## src/rtl/usart_rx_frame_pkg.sv

```systemverilog
// Shared USART definitions: FSM state encodings and default frame geometry.
// The TX path imports the same package so both directions agree on encodings.
package usart_rx_frame_pkg;

  // Default frame geometry.
  localparam int DATA_BITS_DEF  = 8;
  localparam int OVERSAMPLE_DEF = 16;

  // Frame FSM encodings. These stay plain constants so legacy code that
  // compares raw state vectors keeps working.
  localparam logic [2:0] ST_IDLE   = 3'd0;
  localparam logic [2:0] ST_START  = 3'd1;
  localparam logic [2:0] ST_DATA   = 3'd2;
  localparam logic [2:0] ST_PARITY = 3'd3;
  localparam logic [2:0] ST_STOP   = 3'd4;

endpackage

```

## src/rtl/usart_bit_timer.sv

```systemverilog
// Baud-tick counter for one bit period.
// mid_pulse marks tick OVERSAMPLE/2 after a clear and is used to qualify the
// start bit. bit_pulse marks tick OVERSAMPLE, which lands mid-bit once the
// counter has been re-aligned on the start-bit centre.
module usart_bit_timer
  import usart_rx_frame_pkg::*;
#(
  parameter int OVERSAMPLE = OVERSAMPLE_DEF
) (
  input  logic CPU_Clk,
  input  logic CPU_Rst_n,
  input  logic baud_tick,
  input  logic clear,
  output logic mid_pulse,
  output logic bit_pulse
);

  localparam int TW = $clog2(OVERSAMPLE);
  localparam logic [TW-1:0] MID_LAST = TW'(OVERSAMPLE/2 - 1);
  localparam logic [TW-1:0] BIT_LAST = TW'(OVERSAMPLE - 1);

  logic [TW-1:0] tick_cnt;

  // Pulses coincide with the tick that completes the count. They are not
  // gated by clear: the owner derives clear from mid_pulse.
  assign mid_pulse = baud_tick && (tick_cnt == MID_LAST);
  assign bit_pulse = baud_tick && (tick_cnt == BIT_LAST);

  // Tick counter: held at zero while cleared, wraps after the last tick of a bit.
  always_ff @(posedge CPU_Clk or negedge CPU_Rst_n) begin
    if (!CPU_Rst_n) begin
      tick_cnt <= '0;
    end else if (clear) begin
      tick_cnt <= '0;
    end else if (baud_tick) begin
      tick_cnt <= (tick_cnt == BIT_LAST) ? '0 : tick_cnt + 1'b1;
    end
  end

endmodule

```

## src/rtl/usart_rx_frame.sv

```systemverilog
// USART receive frame engine.
// Qualifies the start bit, shifts data in LSB first, checks optional parity
// and the stop bit, then hands the byte to the CPU through a valid/read
// handshake with frame, parity and overrun status. All outputs are registered
// or decoded from registered state only.
module usart_rx_frame
  import usart_rx_frame_pkg::*;
#(
  parameter int DATA_BITS  = DATA_BITS_DEF,
  parameter int OVERSAMPLE = OVERSAMPLE_DEF,
  parameter bit PARITY_EN  = 1'b0,
  parameter bit PARITY_ODD = 1'b0
) (
  input  logic                 CPU_Clk,
  input  logic                 CPU_Rst_n,
  input  logic                 baud_tick,
  input  logic                 start_edge,
  input  logic                 rx_in,
  input  logic                 rx_read,
  output logic [DATA_BITS-1:0] rx_data,
  output logic                 rx_valid,
  output logic                 rx_busy,
  output logic                 frame_err,
  output logic                 parity_err,
  output logic                 overrun_err
);

  localparam int BW = $clog2(DATA_BITS + 1);
  localparam logic [BW-1:0] LAST_BIT = BW'(DATA_BITS - 1);

  logic [2:0]           state;
  logic [BW-1:0]        bit_cnt;
  logic [DATA_BITS-1:0] shift_reg;
  logic                 par_err_pend;
  logic                 mid_pulse;
  logic                 bit_pulse;
  logic                 timer_clr;
  logic                 frame_done;

  // The timer idles at zero, starts counting with the start edge and is
  // re-aligned on the start-bit centre so every later bit_pulse is mid-bit.
  assign timer_clr  = (state == ST_IDLE) || ((state == ST_START) && mid_pulse);
  assign frame_done = (state == ST_STOP) && bit_pulse;
  assign rx_busy    = (state != ST_IDLE);

  usart_bit_timer #(
    .OVERSAMPLE (OVERSAMPLE)
  ) u_bit_timer (
    .CPU_Clk   (CPU_Clk),
    .CPU_Rst_n (CPU_Rst_n),
    .baud_tick (baud_tick),
    .clear     (timer_clr),
    .mid_pulse (mid_pulse),
    .bit_pulse (bit_pulse)
  );

  // Frame FSM with the data shift register and the pending parity result.
  always_ff @(posedge CPU_Clk or negedge CPU_Rst_n) begin
    if (!CPU_Rst_n) begin
      state        <= ST_IDLE;
      bit_cnt      <= '0;
      shift_reg    <= '0;
      par_err_pend <= 1'b0;
    end else begin
      case (state)
        ST_IDLE: begin
          if (start_edge) begin
            state        <= ST_START;
            par_err_pend <= 1'b0;
          end
        end
        ST_START: begin
          // A line that is high again at the start-bit centre was a glitch.
          if (mid_pulse) begin
            state   <= rx_in ? ST_IDLE : ST_DATA;
            bit_cnt <= '0;
          end
        end
        ST_DATA: begin
          if (bit_pulse) begin
            shift_reg <= {rx_in, shift_reg[DATA_BITS-1:1]};
            if (bit_cnt == LAST_BIT) begin
              bit_cnt <= '0;
              state   <= PARITY_EN ? ST_PARITY : ST_STOP;
            end else begin
              bit_cnt <= bit_cnt + 1'b1;
            end
          end
        end
        ST_PARITY: begin
          if (bit_pulse) begin
            par_err_pend <= ((^shift_reg) ^ rx_in) != PARITY_ODD;
            state        <= ST_STOP;
          end
        end
        ST_STOP: begin
          // Leave mid stop bit so a start edge in its second half is caught.
          if (bit_pulse) begin
            state <= ST_IDLE;
          end
        end
        default: begin
          state <= ST_IDLE;
        end
      endcase
    end
  end

  // Received byte and per-frame status, loaded on the stop-bit sample.
  always_ff @(posedge CPU_Clk or negedge CPU_Rst_n) begin
    if (!CPU_Rst_n) begin
      rx_data    <= '0;
      frame_err  <= 1'b0;
      parity_err <= 1'b0;
    end else if (frame_done) begin
      rx_data    <= shift_reg;
      frame_err  <= ~rx_in;
      parity_err <= PARITY_EN && par_err_pend;
    end
  end

  // CPU handshake. A completing frame always wins over a read in the same
  // cycle; overrun is only raised when unread data is overwritten.
  always_ff @(posedge CPU_Clk or negedge CPU_Rst_n) begin
    if (!CPU_Rst_n) begin
      rx_valid    <= 1'b0;
      overrun_err <= 1'b0;
    end else begin
      if (frame_done) begin
        rx_valid <= 1'b1;
      end else if (rx_read) begin
        rx_valid <= 1'b0;
      end

      if (rx_read && rx_valid) begin
        overrun_err <= 1'b0;
      end else if (frame_done && rx_valid) begin
        overrun_err <= 1'b1;
      end
    end
  end

endmodule

```

## config.mk

```make
export PLATFORM = ihp-sg13g2
export DESIGN_NAME = usart_rx_frame
export DESIGN_NICKNAME = d
export VERILOG_FILES = /design/src/rtl/usart_rx_frame_pkg.sv /design/src/rtl/usart_bit_timer.sv /design/src/rtl/usart_rx_frame.sv
export SDC_FILE = /design/constraint.sdc
export NUM_CORES = 1
export LEC_CHECK = 0
export ABC_AREA = 1
export BUFFER_PORTS_ARGS = -buffer_cell sg13g2_buf_2
export CAP_MARGIN = 20
export CORE_UTILIZATION = 38
export CTS_CLUSTER_DIAMETER = 30
export DETAILED_ROUTE_END_ITERATION = 8
export SYNTH_ARGS = -nofsm -noshare
export SYNTH_HDL_FRONTEND = slang
export SYNTH_SLANG_ARGS = --single-unit
```

## constraint.sdc

```tcl
create_clock -name CPU_Clk -period 0.9 [get_ports CPU_Clk]
set_input_delay 0.18 -clock CPU_Clk [delete_from_list [all_inputs] [get_ports CPU_Clk]]
set_output_delay 0.18 -clock CPU_Clk [all_outputs]
set_load 0.1 [all_outputs]
```

==> metrics.md, run 1 <==
| Metric | Value |
|---|---|
| Net count, final | 224 |
| Die span in y | 115 um |
| Max-Cap Viols | 0 |
| Ys Warns | 1 |
| First drt pass iteration count | 5 |
| Number of global-route vias before repair | about 1200 |
| Worst Clk Skew | 0.00630 ns |
| GRT Residual Overflow | 0 |
| Synth area leader | dfrbpq_1 |
| R2R setup slack | -0.11 ns |
| Worst-Margin Slew | 0.216 ns |
| Unrepaired setup endpoints after global routing | true |
| Clock transition at path regs | ~0.040 ns |
| Global-route wire length before repair | just over 7 mm |
| Initial Util | around two fifths |
| Final setup fails | 26 |
| R2R Path Start | u_bit_timer.tick_cnt[0] |
| CTS sink count | 30 |
| Fmax | ~1000 MHz |
| Post-Syn Area | between 0.002 and 0.0025 mm^2 |
| TritonCTS Buffers | 9 |
| Area growth syn-to-layout | 32.6% |
| Area contributors post-synth | dfrbpq_1 (60%), nand2_1 (10%), o21ai_1 (6.3%) |
| Initial antenna violation count | 0 |
| RD Place Congestion | 0.456 |
| Worst ir drop on vdd | 12.7 mV |
| Synthesis-stage register bit count | 30 |
| Antenna-violating nets left | 0 |
| CP startpoint | u_bit_timer.tick_cnt[0] |
| Leak pwr | 194 nW |
| Hold/Removal Path Class | in2reg |
| Critical path class | reg2reg |
| Ant diodes | 0 |
| Gr usage total | 4.79% |
| Leading post-synthesis cells by instance count | nand2_1 (35), dfrbpq_1 (30), inv_1 (19), o21ai_1 (17), nor2_1 (13) |
| # rows | 20 |
| Layout cell share with drive strength beyond 1 | 30.5% |
| Full die area | 0.0133 mm^2 |
| Power Total | roughly 3.6 mW |
| Vias per inst | roughly 5.4 |
| Worst-skew pair later-pin latency | 0.22 ns |
| Routed WL | between 4 and 5 mm |
| Synthesized net count | approximately 160 |
| Root buffer cell | buf_4 |
| Setup ws final | -0.108 ns |
| Die Span X | 115 um |
| Worst setup SP type | register |
| I/O Buffers | 17 |
| Pins over their fanout limit | 0 |
| Critical path endpoint category | register |
| Pins over their slew limit | 0 |
| Post-DR wirelength/cell | between 15 and 20 um |
| Total core area | 0.00606 mm^2 |
| Largest net degree at the start of global routing | 9 |
| Main flop type after synthesis | dfrbpq_1 |
| Via count | between 1000 and 1500 |
| Worst-path maximum fanout | 6 |
| # DRC | 0 |
| Failing checks | negative setup slack |
| Syn Inst Count | 151 |
| Post-DP HPWL | 3.02 mm |
| DRT iter0 DRCs | 88 |
| Maximum clock insertion buffer count | 2 |
| Share of the synthesized area in the top cell type | 59.7% |
| Hold_ws | roughly 0.12 ns |
| Final hold viol count | 0 |
| Worst Path Required | 0.99 ns |
| Crit path time final | 1.01 ns |
| Fin cells | 223 |
| Most frequent cell after synthesis | nand2_1 |
| Worst slew margin | roughly 91% |
| Seq/Total Area, Yosys | 59.7% |
| # placed instances | 196 |
| Outcome | finished with violations |
| Min-Delay Startpoint | rx_read |
| CP arrival | around 1.1 ns |
| Tap cell count | 0 |
| Final period util | 112% |
| CTS tree | built |
| H-tree depth | 3 |
| Avg Cell Area, Syn | 16.3 um^2 |
| Pwr dens | about 1100 mW/mm^2 |
| IO Pins | 19 |
| Post-synthesis cell type count | 22 |
-- cell type report --
class	count	area, um^2
fillers	344	2800
inverters	19	105
clock buffers	14	167
multi-input cells	98	913
flip-flops and latches	30	1480
repair buffers	59	581
clock inverters	2	10.9
tie cells	1	7.26
-- stage by stage --
step                      setup WS [ns]  util (%)  instance area [um^2]  TNS [ns]
final                            -0.108      53.8                  3260     -1.38
after CTS                       -0.0862      52.2                  3160     -1.15
after detailed placement         -0.114      47.5                  2880    -0.842
after global routing             -0.219      53.8                  3260     -4.32
after floorplan                 -0.0907         -                  2520     -1.27
after global placement          -0.0719      47.5                  2880    -0.424
-- worst max-delay path: stages, from the launching register on --
cell	delay, ns
dfrbpq_2	0.19
nand3_1	0.09
buf_1	0.09
nor2_2	0.11
nand2_2	0.13
buf_4	0.11
buf_8	0.08
o21ai_1	0.08
-- placed cells by master, fill, tap and decap left out, types with 2 or more instances in the layout --
master	count
a21oi_1	3
a21oi_2	3
a22oi_1	2
buf_1	34
buf_2	22
buf_4	11
buf_8	6
dfrbpq_1	25
dfrbpq_2	5
inv_1	20
nand2_1	29
nand2_2	10
nand3_1	9
nor2_1	8
nor2_2	6
nor3_2	2
o21ai_1	17
-- routing by layer --
metal	wire [um]	global-route usage (%)	part of all wire, %
Metal2	2480	13.1	58
Metal3	1630	6.89	38
Metal4	148	0	3.5
Metal5	0	0	0
-- kinds of logic (layout without fill, tap and decap cells) --
kind of cell | Yosys count | count (layout) | synth area share (%)
xor gates and xnor gates | 1 | 1 | 0.590
and+or+nand+nor | 71 | 71 | 23.6
AOI/OAI and AO/OA | 25 | 25 | 9.36
DFF | 30 | 30 | 59.7
other | 1 | 1 | 0.295
muxes | 1 | 1 | 0.737
buffers and inverters | 22 | 94 | 5.68
-- worst paths after layout --
path	depth (start not counted)	end
max	7	shift_reg[6]
min reg2reg	2	shift_reg[3]
max reg2reg	7	shift_reg[6]
max in group asynchronous	2	rx_data[3]
min	2	overrun_err
min in group asynchronous	1	shift_reg[5]
-- what timing repair did --
item | in CTS | in global routing
pin swaps | 4 | 9
setup endpoints to repair | 25 | 31
resized for setup | 7 | 12
cloned | 0 | 0
setup buffers | 9 | 5
hold buffers | 0 | 0
-- power breakdown --
part           total, mW  switching (mW)  internal, mW
Combinational      0.807           0.469         0.339
Sequential          1.99          0.0405          1.95
Clock              0.765           0.331         0.434
Total               3.56           0.840          2.72
Note: power is estimated with default switching activity, not from simulation.
==> run 2: changes to the inputs <==
Settings changed: CORE_UTILIZATION 38 to 50, CTS_BUF_LIST from default to sg13g2_buf_2 sg13g2_buf_4 sg13g2_buf_8, PLACE_DENSITY from default to 0.76.
==> metrics.md, run 2 (synthesis gave the netlist of run 1 again) <==
| Metric | Value |
|---|---|
| Outcome | finished with violations |
| Failing checks | negative setup slack |
| Setup TNS | -0.827 ns |
| GRT Residual Overflow | 0 |
| # DRC | 0 |
| Unrepaired setup endpoints after global routing | true |
| Routed length on Metal3 | around 1.8 mm |
| Final core utilization | 69.8% |
| Tap cell count | 0 |
| Number of global-route vias before repair | 1244 |
| Final period util | 111% |
| Area growth syn-to-layout | 34.4% |
| Die span in y | ~110 um |
| Largest net degree at the start of global routing | 9 |
| Via count | ~1300 |
| Routed WL | 4.60 mm |
| Die Span X | 105 um |
| Pwr dens | 1140 mW/mm^2 |
| Most frequent cells in the layout | buf_1 (32), nand2_1 (26), dfrbpq_1 (26), buf_2 (26), inv_1 (20) |
| Pins over their fanout limit | 0 |
| Worst Clk Skew | 0.00569 ns |
| IO Pins | 19 |
| Comb power frac | between 20% and 30% |
| # placed instances | a little under 200 |
| Final hold viol count | 0 |
| Worst-path maximum fanout | 2 |
| Design area | 0.00331 mm^2 |
| Total core area | 0.00474 mm^2 |
| Pins over their slew limit | 0 |
| Layout fillers | 239 |
| Ant diodes | 0 |
| Net count, final | 229 |
| Crit path time final | 0.996 ns |
| Metal4 Routed Length | 84 um |
| Full die area | 0.0111 mm^2 |
| First drt pass iteration count | 4 |
| Antenna-violating nets left | 0 |
| Max-Cap Viols | 0 |
| Switch share | 24.5% |
| Post-DP HPWL | 3.17 mm |
| Hold/Removal Path Class | in2reg |
| Fmax | between 1000 and 1500 MHz |
| Worst ir drop on vdd | 13.2 mV |
| Worst setup SP type | register |
| Critical path endpoint category | register |
| RD Place Congestion | between 0.4 and 0.5 |
| CTS sink count | 30 |
| Fin cells | 226 |
| P_int | roughly 2.8 mW |
| Initial antenna violation count | 0 |
| Worst slew margin | 91.4% |
| Root buffer cell | buf_4 |
| Placed Instance Area | 0.00286 mm^2 |
| CP arrival | 1.10 ns |
| Leak pwr | 109 nW |
| Switching pwr | about 900 uW |
| DRT iter0 DRCs | roughly 110 |
| Wire length on Metal2 | approximately 2.7 mm |
| Critical path class | reg2reg |
| Maximum clock insertion buffer count | 2 |
| Setup ws final | -0.0964 ns |
| Initial Util | 52.0% |
| H-tree depth | 3 |
| Sequential Power Share | between 50% and 60% |
| Worst-skew pair later-pin latency | 0.22 ns |
| Worst Path Required | 1.00 ns |
| Final setup fails | 22 |
| Post-DR wirelength/cell | 20.4 um |
| TritonCTS Buffers | 9 |
| Clock transition at path regs | 0.04 ns |
| I/O Buffers | 17 |
| # rows | 18 |
| Layout cell share with drive strength beyond 1 | 34.5% |
| Gr usage total | 6.20% |
| Worst-Margin Slew | 0.216 ns |
| Global-route wire length before repair | 7.27 mm |
| Clock power share | 20.3% |
| Most common cell after layout, fill and taps aside | buf_1 |
| Vias per inst | 5.54 |
| CTS tree | built |
| Post-cts hold buffer count | 0 |
run 2: worst paths after layout:
check / start / end / cells past startpoint / slack [ns]
min in group asynchronous: CPU_Rst_n / shift_reg[4] / 1 / 0.20
max in group asynchronous: CPU_Rst_n / rx_data[3] / 2 / 0.48
max reg2reg: u_bit_timer.tick_cnt[1] / u_bit_timer.tick_cnt[2] / 9 / -0.1
max: u_bit_timer.tick_cnt[1] / u_bit_timer.tick_cnt[2] / 9 / -0.1
min reg2reg: rx_data[4] / rx_data[4] / 2 / 0.29
min: rx_read / overrun_err / 2 / 0.12
run 2: metrics by stage:
stage | worst slack [ns] | total power [mW] | hold WS [ns]
after floorplan | -0.0907 | 2.44 | 0.260
after global placement | -0.00287 | 2.63 | 0.267
after detailed placement | -0.0573 | 2.66 | 0.276
after CTS | -0.0435 | 3.52 | 0.114
after global routing | -0.186 | 3.94 | 0.101
final | -0.0964 | 3.76 | 0.123
run 2: layout make-up:
type | count | area [um^2] | area share, %
repair buffers | 64 | 617 | 18.7
multi-input cells | 98 | 933 | 28.2
flip-flops and latches | 30 | 1480 | 44.7
inverters | 19 | 105 | 3.18
clock buffers | 12 | 158 | 4.77
tie cells | 1 | 7.26 | 0.219
clock inverters | 2 | 10.9 | 0.329
run 2: metal layers:
metal / vias to the layer above / GRT usage, % / share of wire [%]
Metal5: - / 0 / 0
Metal4: 0 / 0 / 1.8
Metal3: 23 / 9.38 / 40
Metal2: 573 / 16.3 / 58
Metal1: 657 / - / -
run 2: repair_timing:
action | 4_1_cts | 5_1_grt
setup buffers | 7 | 13
pin swaps | 7 | 6
cloned | 0 | 0
gates resized for setup | 10 | 19
setup endpoints to repair | 25 | 31
run 2: worst max-delay path: stages (launching register included):
cell	delay (ns)
dfrbpq_1	0.19
buf_1	0.07
buf_1	0.07
buf_1	0.07
buf_1	0.07
buf_1	0.08
buf_2	0.09
and3_2	0.16
nor2_2	0.04
nor2_1	0.05
run 2: power groups by stage:
stage | combinational, mW | sequential, mW | clock (mW)
after floorplan | 0.414 | 2.03 | 0
after global placement | 0.641 | 1.99 | 0
after detailed placement | 0.667 | 1.99 | 0
after CTS | 0.764 | 1.98 | 0.780
after global routing | 1.10 | 1.99 | 0.846
final | 1.01 | 1.99 | 0.762
==> run 3: changes to the inputs <==
Settings changed: TNS_END_PERCENT from default to 5.
==> metrics.md, run 3 (synthesis gave the netlist of run 1 again) <==
| Metric | Value |
|---|---|
| Outcome | finished with violations |
| Failing checks | negative setup slack |
| IO Pins | 19 |
| Root buffer cell | buf_4 |
| Hold_ws | between 0.1 and 0.15 ns |
| Hold Path Stages | 2 |
| Area growth syn-to-layout | 29.9% |
| Worst-skew pair later-pin latency | between 0.2 and 0.25 ns |
| Worst-path maximum fanout | 3 |
| RD Place Congestion | 0.463 |
| Pre-CTS setup slack | -0.0764 ns |
| CP top delay family | simple AND/OR/NAND/NOR gates |
| Global-route wire length before repair | 7.15 mm |
| Most frequent cells in the layout | nand2_1 (31), buf_1 (30), dfrbpq_1 (27) |
| Largest stage delay on the critical path | 0.19 ns |
| Design area | roughly 0.0032 mm^2 |
| H-tree depth | 3 |
| Final core utilization | 67.5% |
| Pins over their fanout limit | 0 |
| CP max stage cell | dfrbpq_2 |
| Post-DR wirelength/cell | 19.8 um |
| Worst ir drop on vdd | 11.1 mV |
| Placed Instance Area | 0.00284 mm^2 |
| Leak pwr | approximately 120 nW |
| Switching pwr | between 800 and 900 uW |
| # rows | 18 |
| I/O Buffers | 17 |
| Number of global-route vias before repair | 1202 |
| Die span in y | ~110 um |
| DRT iter0 DRCs | between 50 and 60 |
| First drt pass iteration count | 4 |
| Setup ws final | -0.0799 ns |
| Worst setup SP type | register |
| Net count, final | 222 |
| Largest net degree at the start of global routing | 9 |
| Critical path class | reg2reg |
| WP buf/inv | 2 |
| Clock power share | 22.9% |
| Final period util | 109% |
| Crit path time final | 0.980 ns |
| Full die area | 0.0111 mm^2 |
| Routed length on Metal3 | 1.76 mm |
| Critical path endpoint category | register |
| CP arrival | 1.08 ns |
| Worst slew margin | 90.7% |
| Vias per inst | 5.50 |
| CP Cell Sequence | nand3_1, buf_1, nor2_2, nor2_1, nor2_2, buf_1, nand3_1, nand2_1 |
| Die Span X | 105 um |
| Worst Path Required | 1.00 ns |
| Via count | 1216 |
| # DRC | 0 |
| CP Depth | 8 |
| Final setup fails | 26 |
| Wire length on Metal2 | 2.49 mm |
| Unrepaired setup endpoints after global routing | true |
| CTS sink count | 30 |
| Comb power frac | 21.6% |
| Initial antenna violation count | 0 |
| Pins over their slew limit | 0 |
| Worst R2R Path Depth | 8 |
| Ant diodes | 0 |
| Layout cell share with drive strength beyond 1 | 28.1% |
| Sequential Power Share | 55.5% |
| Fin cells | 221 |
| Total core area | approximately 0.0047 mm^2 |
| Routed WL | about 4.4 mm |
| Worst-Margin Slew | 0.233 ns |
| Fmax | 1020 MHz |
| Clock transition at path regs | approximately 0.040 ns |
| Post-DP HPWL | 3.18 mm |
| Worst Clk Skew | 0.00705 ns |
| Switch share | 23.7% |
| CTS tree | built |
| # placed instances | 195 |
| Pwr dens | 1120 mW/mm^2 |
| Metal4 Routed Length | ~120 um |
| Gr usage total | around 6.1% |
| P_int | 2.73 mW |
| Tap cell count | 0 |
| GRT Residual Overflow | 0 |
| Max-Cap Viols | 0 |
| Initial Util | about half |
| Final hold viol count | 0 |
| Maximum clock insertion buffer count | 2 |
| TritonCTS Buffers | 9 |
| Most common cell after layout, fill and taps aside | nand2_1 |
| Setup TNS | -0.971 ns |
| Power Total | 3.57 mW |
| Hold/Removal Path Class | in2reg |
| Antenna-violating nets left | 0 |
[run 3: layout make-up]
| class | instances | area [um^2] |
|---|---|---|
| Fill cell | 236 | 1540 |
| Clock buffer | 14 | 176 |
| Tie cell | 1 | 7.26 |
| Multi-Input combinational cell | 98 | 891 |
| Inverter | 19 | 103 |
| Timing Repair Buffer | 57 | 532 |
| Clock inverter | 2 | 10.9 |
| Sequential cell | 30 | 1480 |
[run 3: final timing paths]
path	end	slack (ns)	start
min	rx_valid	0.13	rx_read
max reg2reg	state[0]	-0.08	u_bit_timer.tick_cnt[2]
max	state[0]	-0.08	u_bit_timer.tick_cnt[2]
min reg2reg	bit_cnt[2]	0.28	bit_cnt[2]
max in group asynchronous	state[1]	0.43	CPU_Rst_n
min in group asynchronous	shift_reg[7]	0.17	CPU_Rst_n
[run 3: metal layers]
metal / global-route usage [%] / vias to the layer above / share of wire (%)
Metal1: - / 640 / -
Metal2: 16.8 / 550 / 57
Metal3: 8.68 / 26 / 40
Metal4: 0 / 0 / 2.6
Metal5: 0 / - / 0
[run 3: power groups by stage]
stage / Combinational [mW] / Sequential (mW) / Clock, mW
floorplan: 0.393 / 2.02 / 0
global placement: 0.645 / 1.99 / 0
detailed placement: 0.661 / 2.00 / 0
finish: 0.773 / 1.98 / 0.817
global route: 0.847 / 1.99 / 0.884
CTS: 0.729 / 1.98 / 0.824
[run 3: repair_timing]
item / in CTS / in global routing
pin swaps: 6 / 5
endpoints found under the setup margin: 28 / 31
cloned: 0 / 0
setup buffers: 10 / 2
gates resized for setup: 8 / 12
hold buffers: 0 / 0
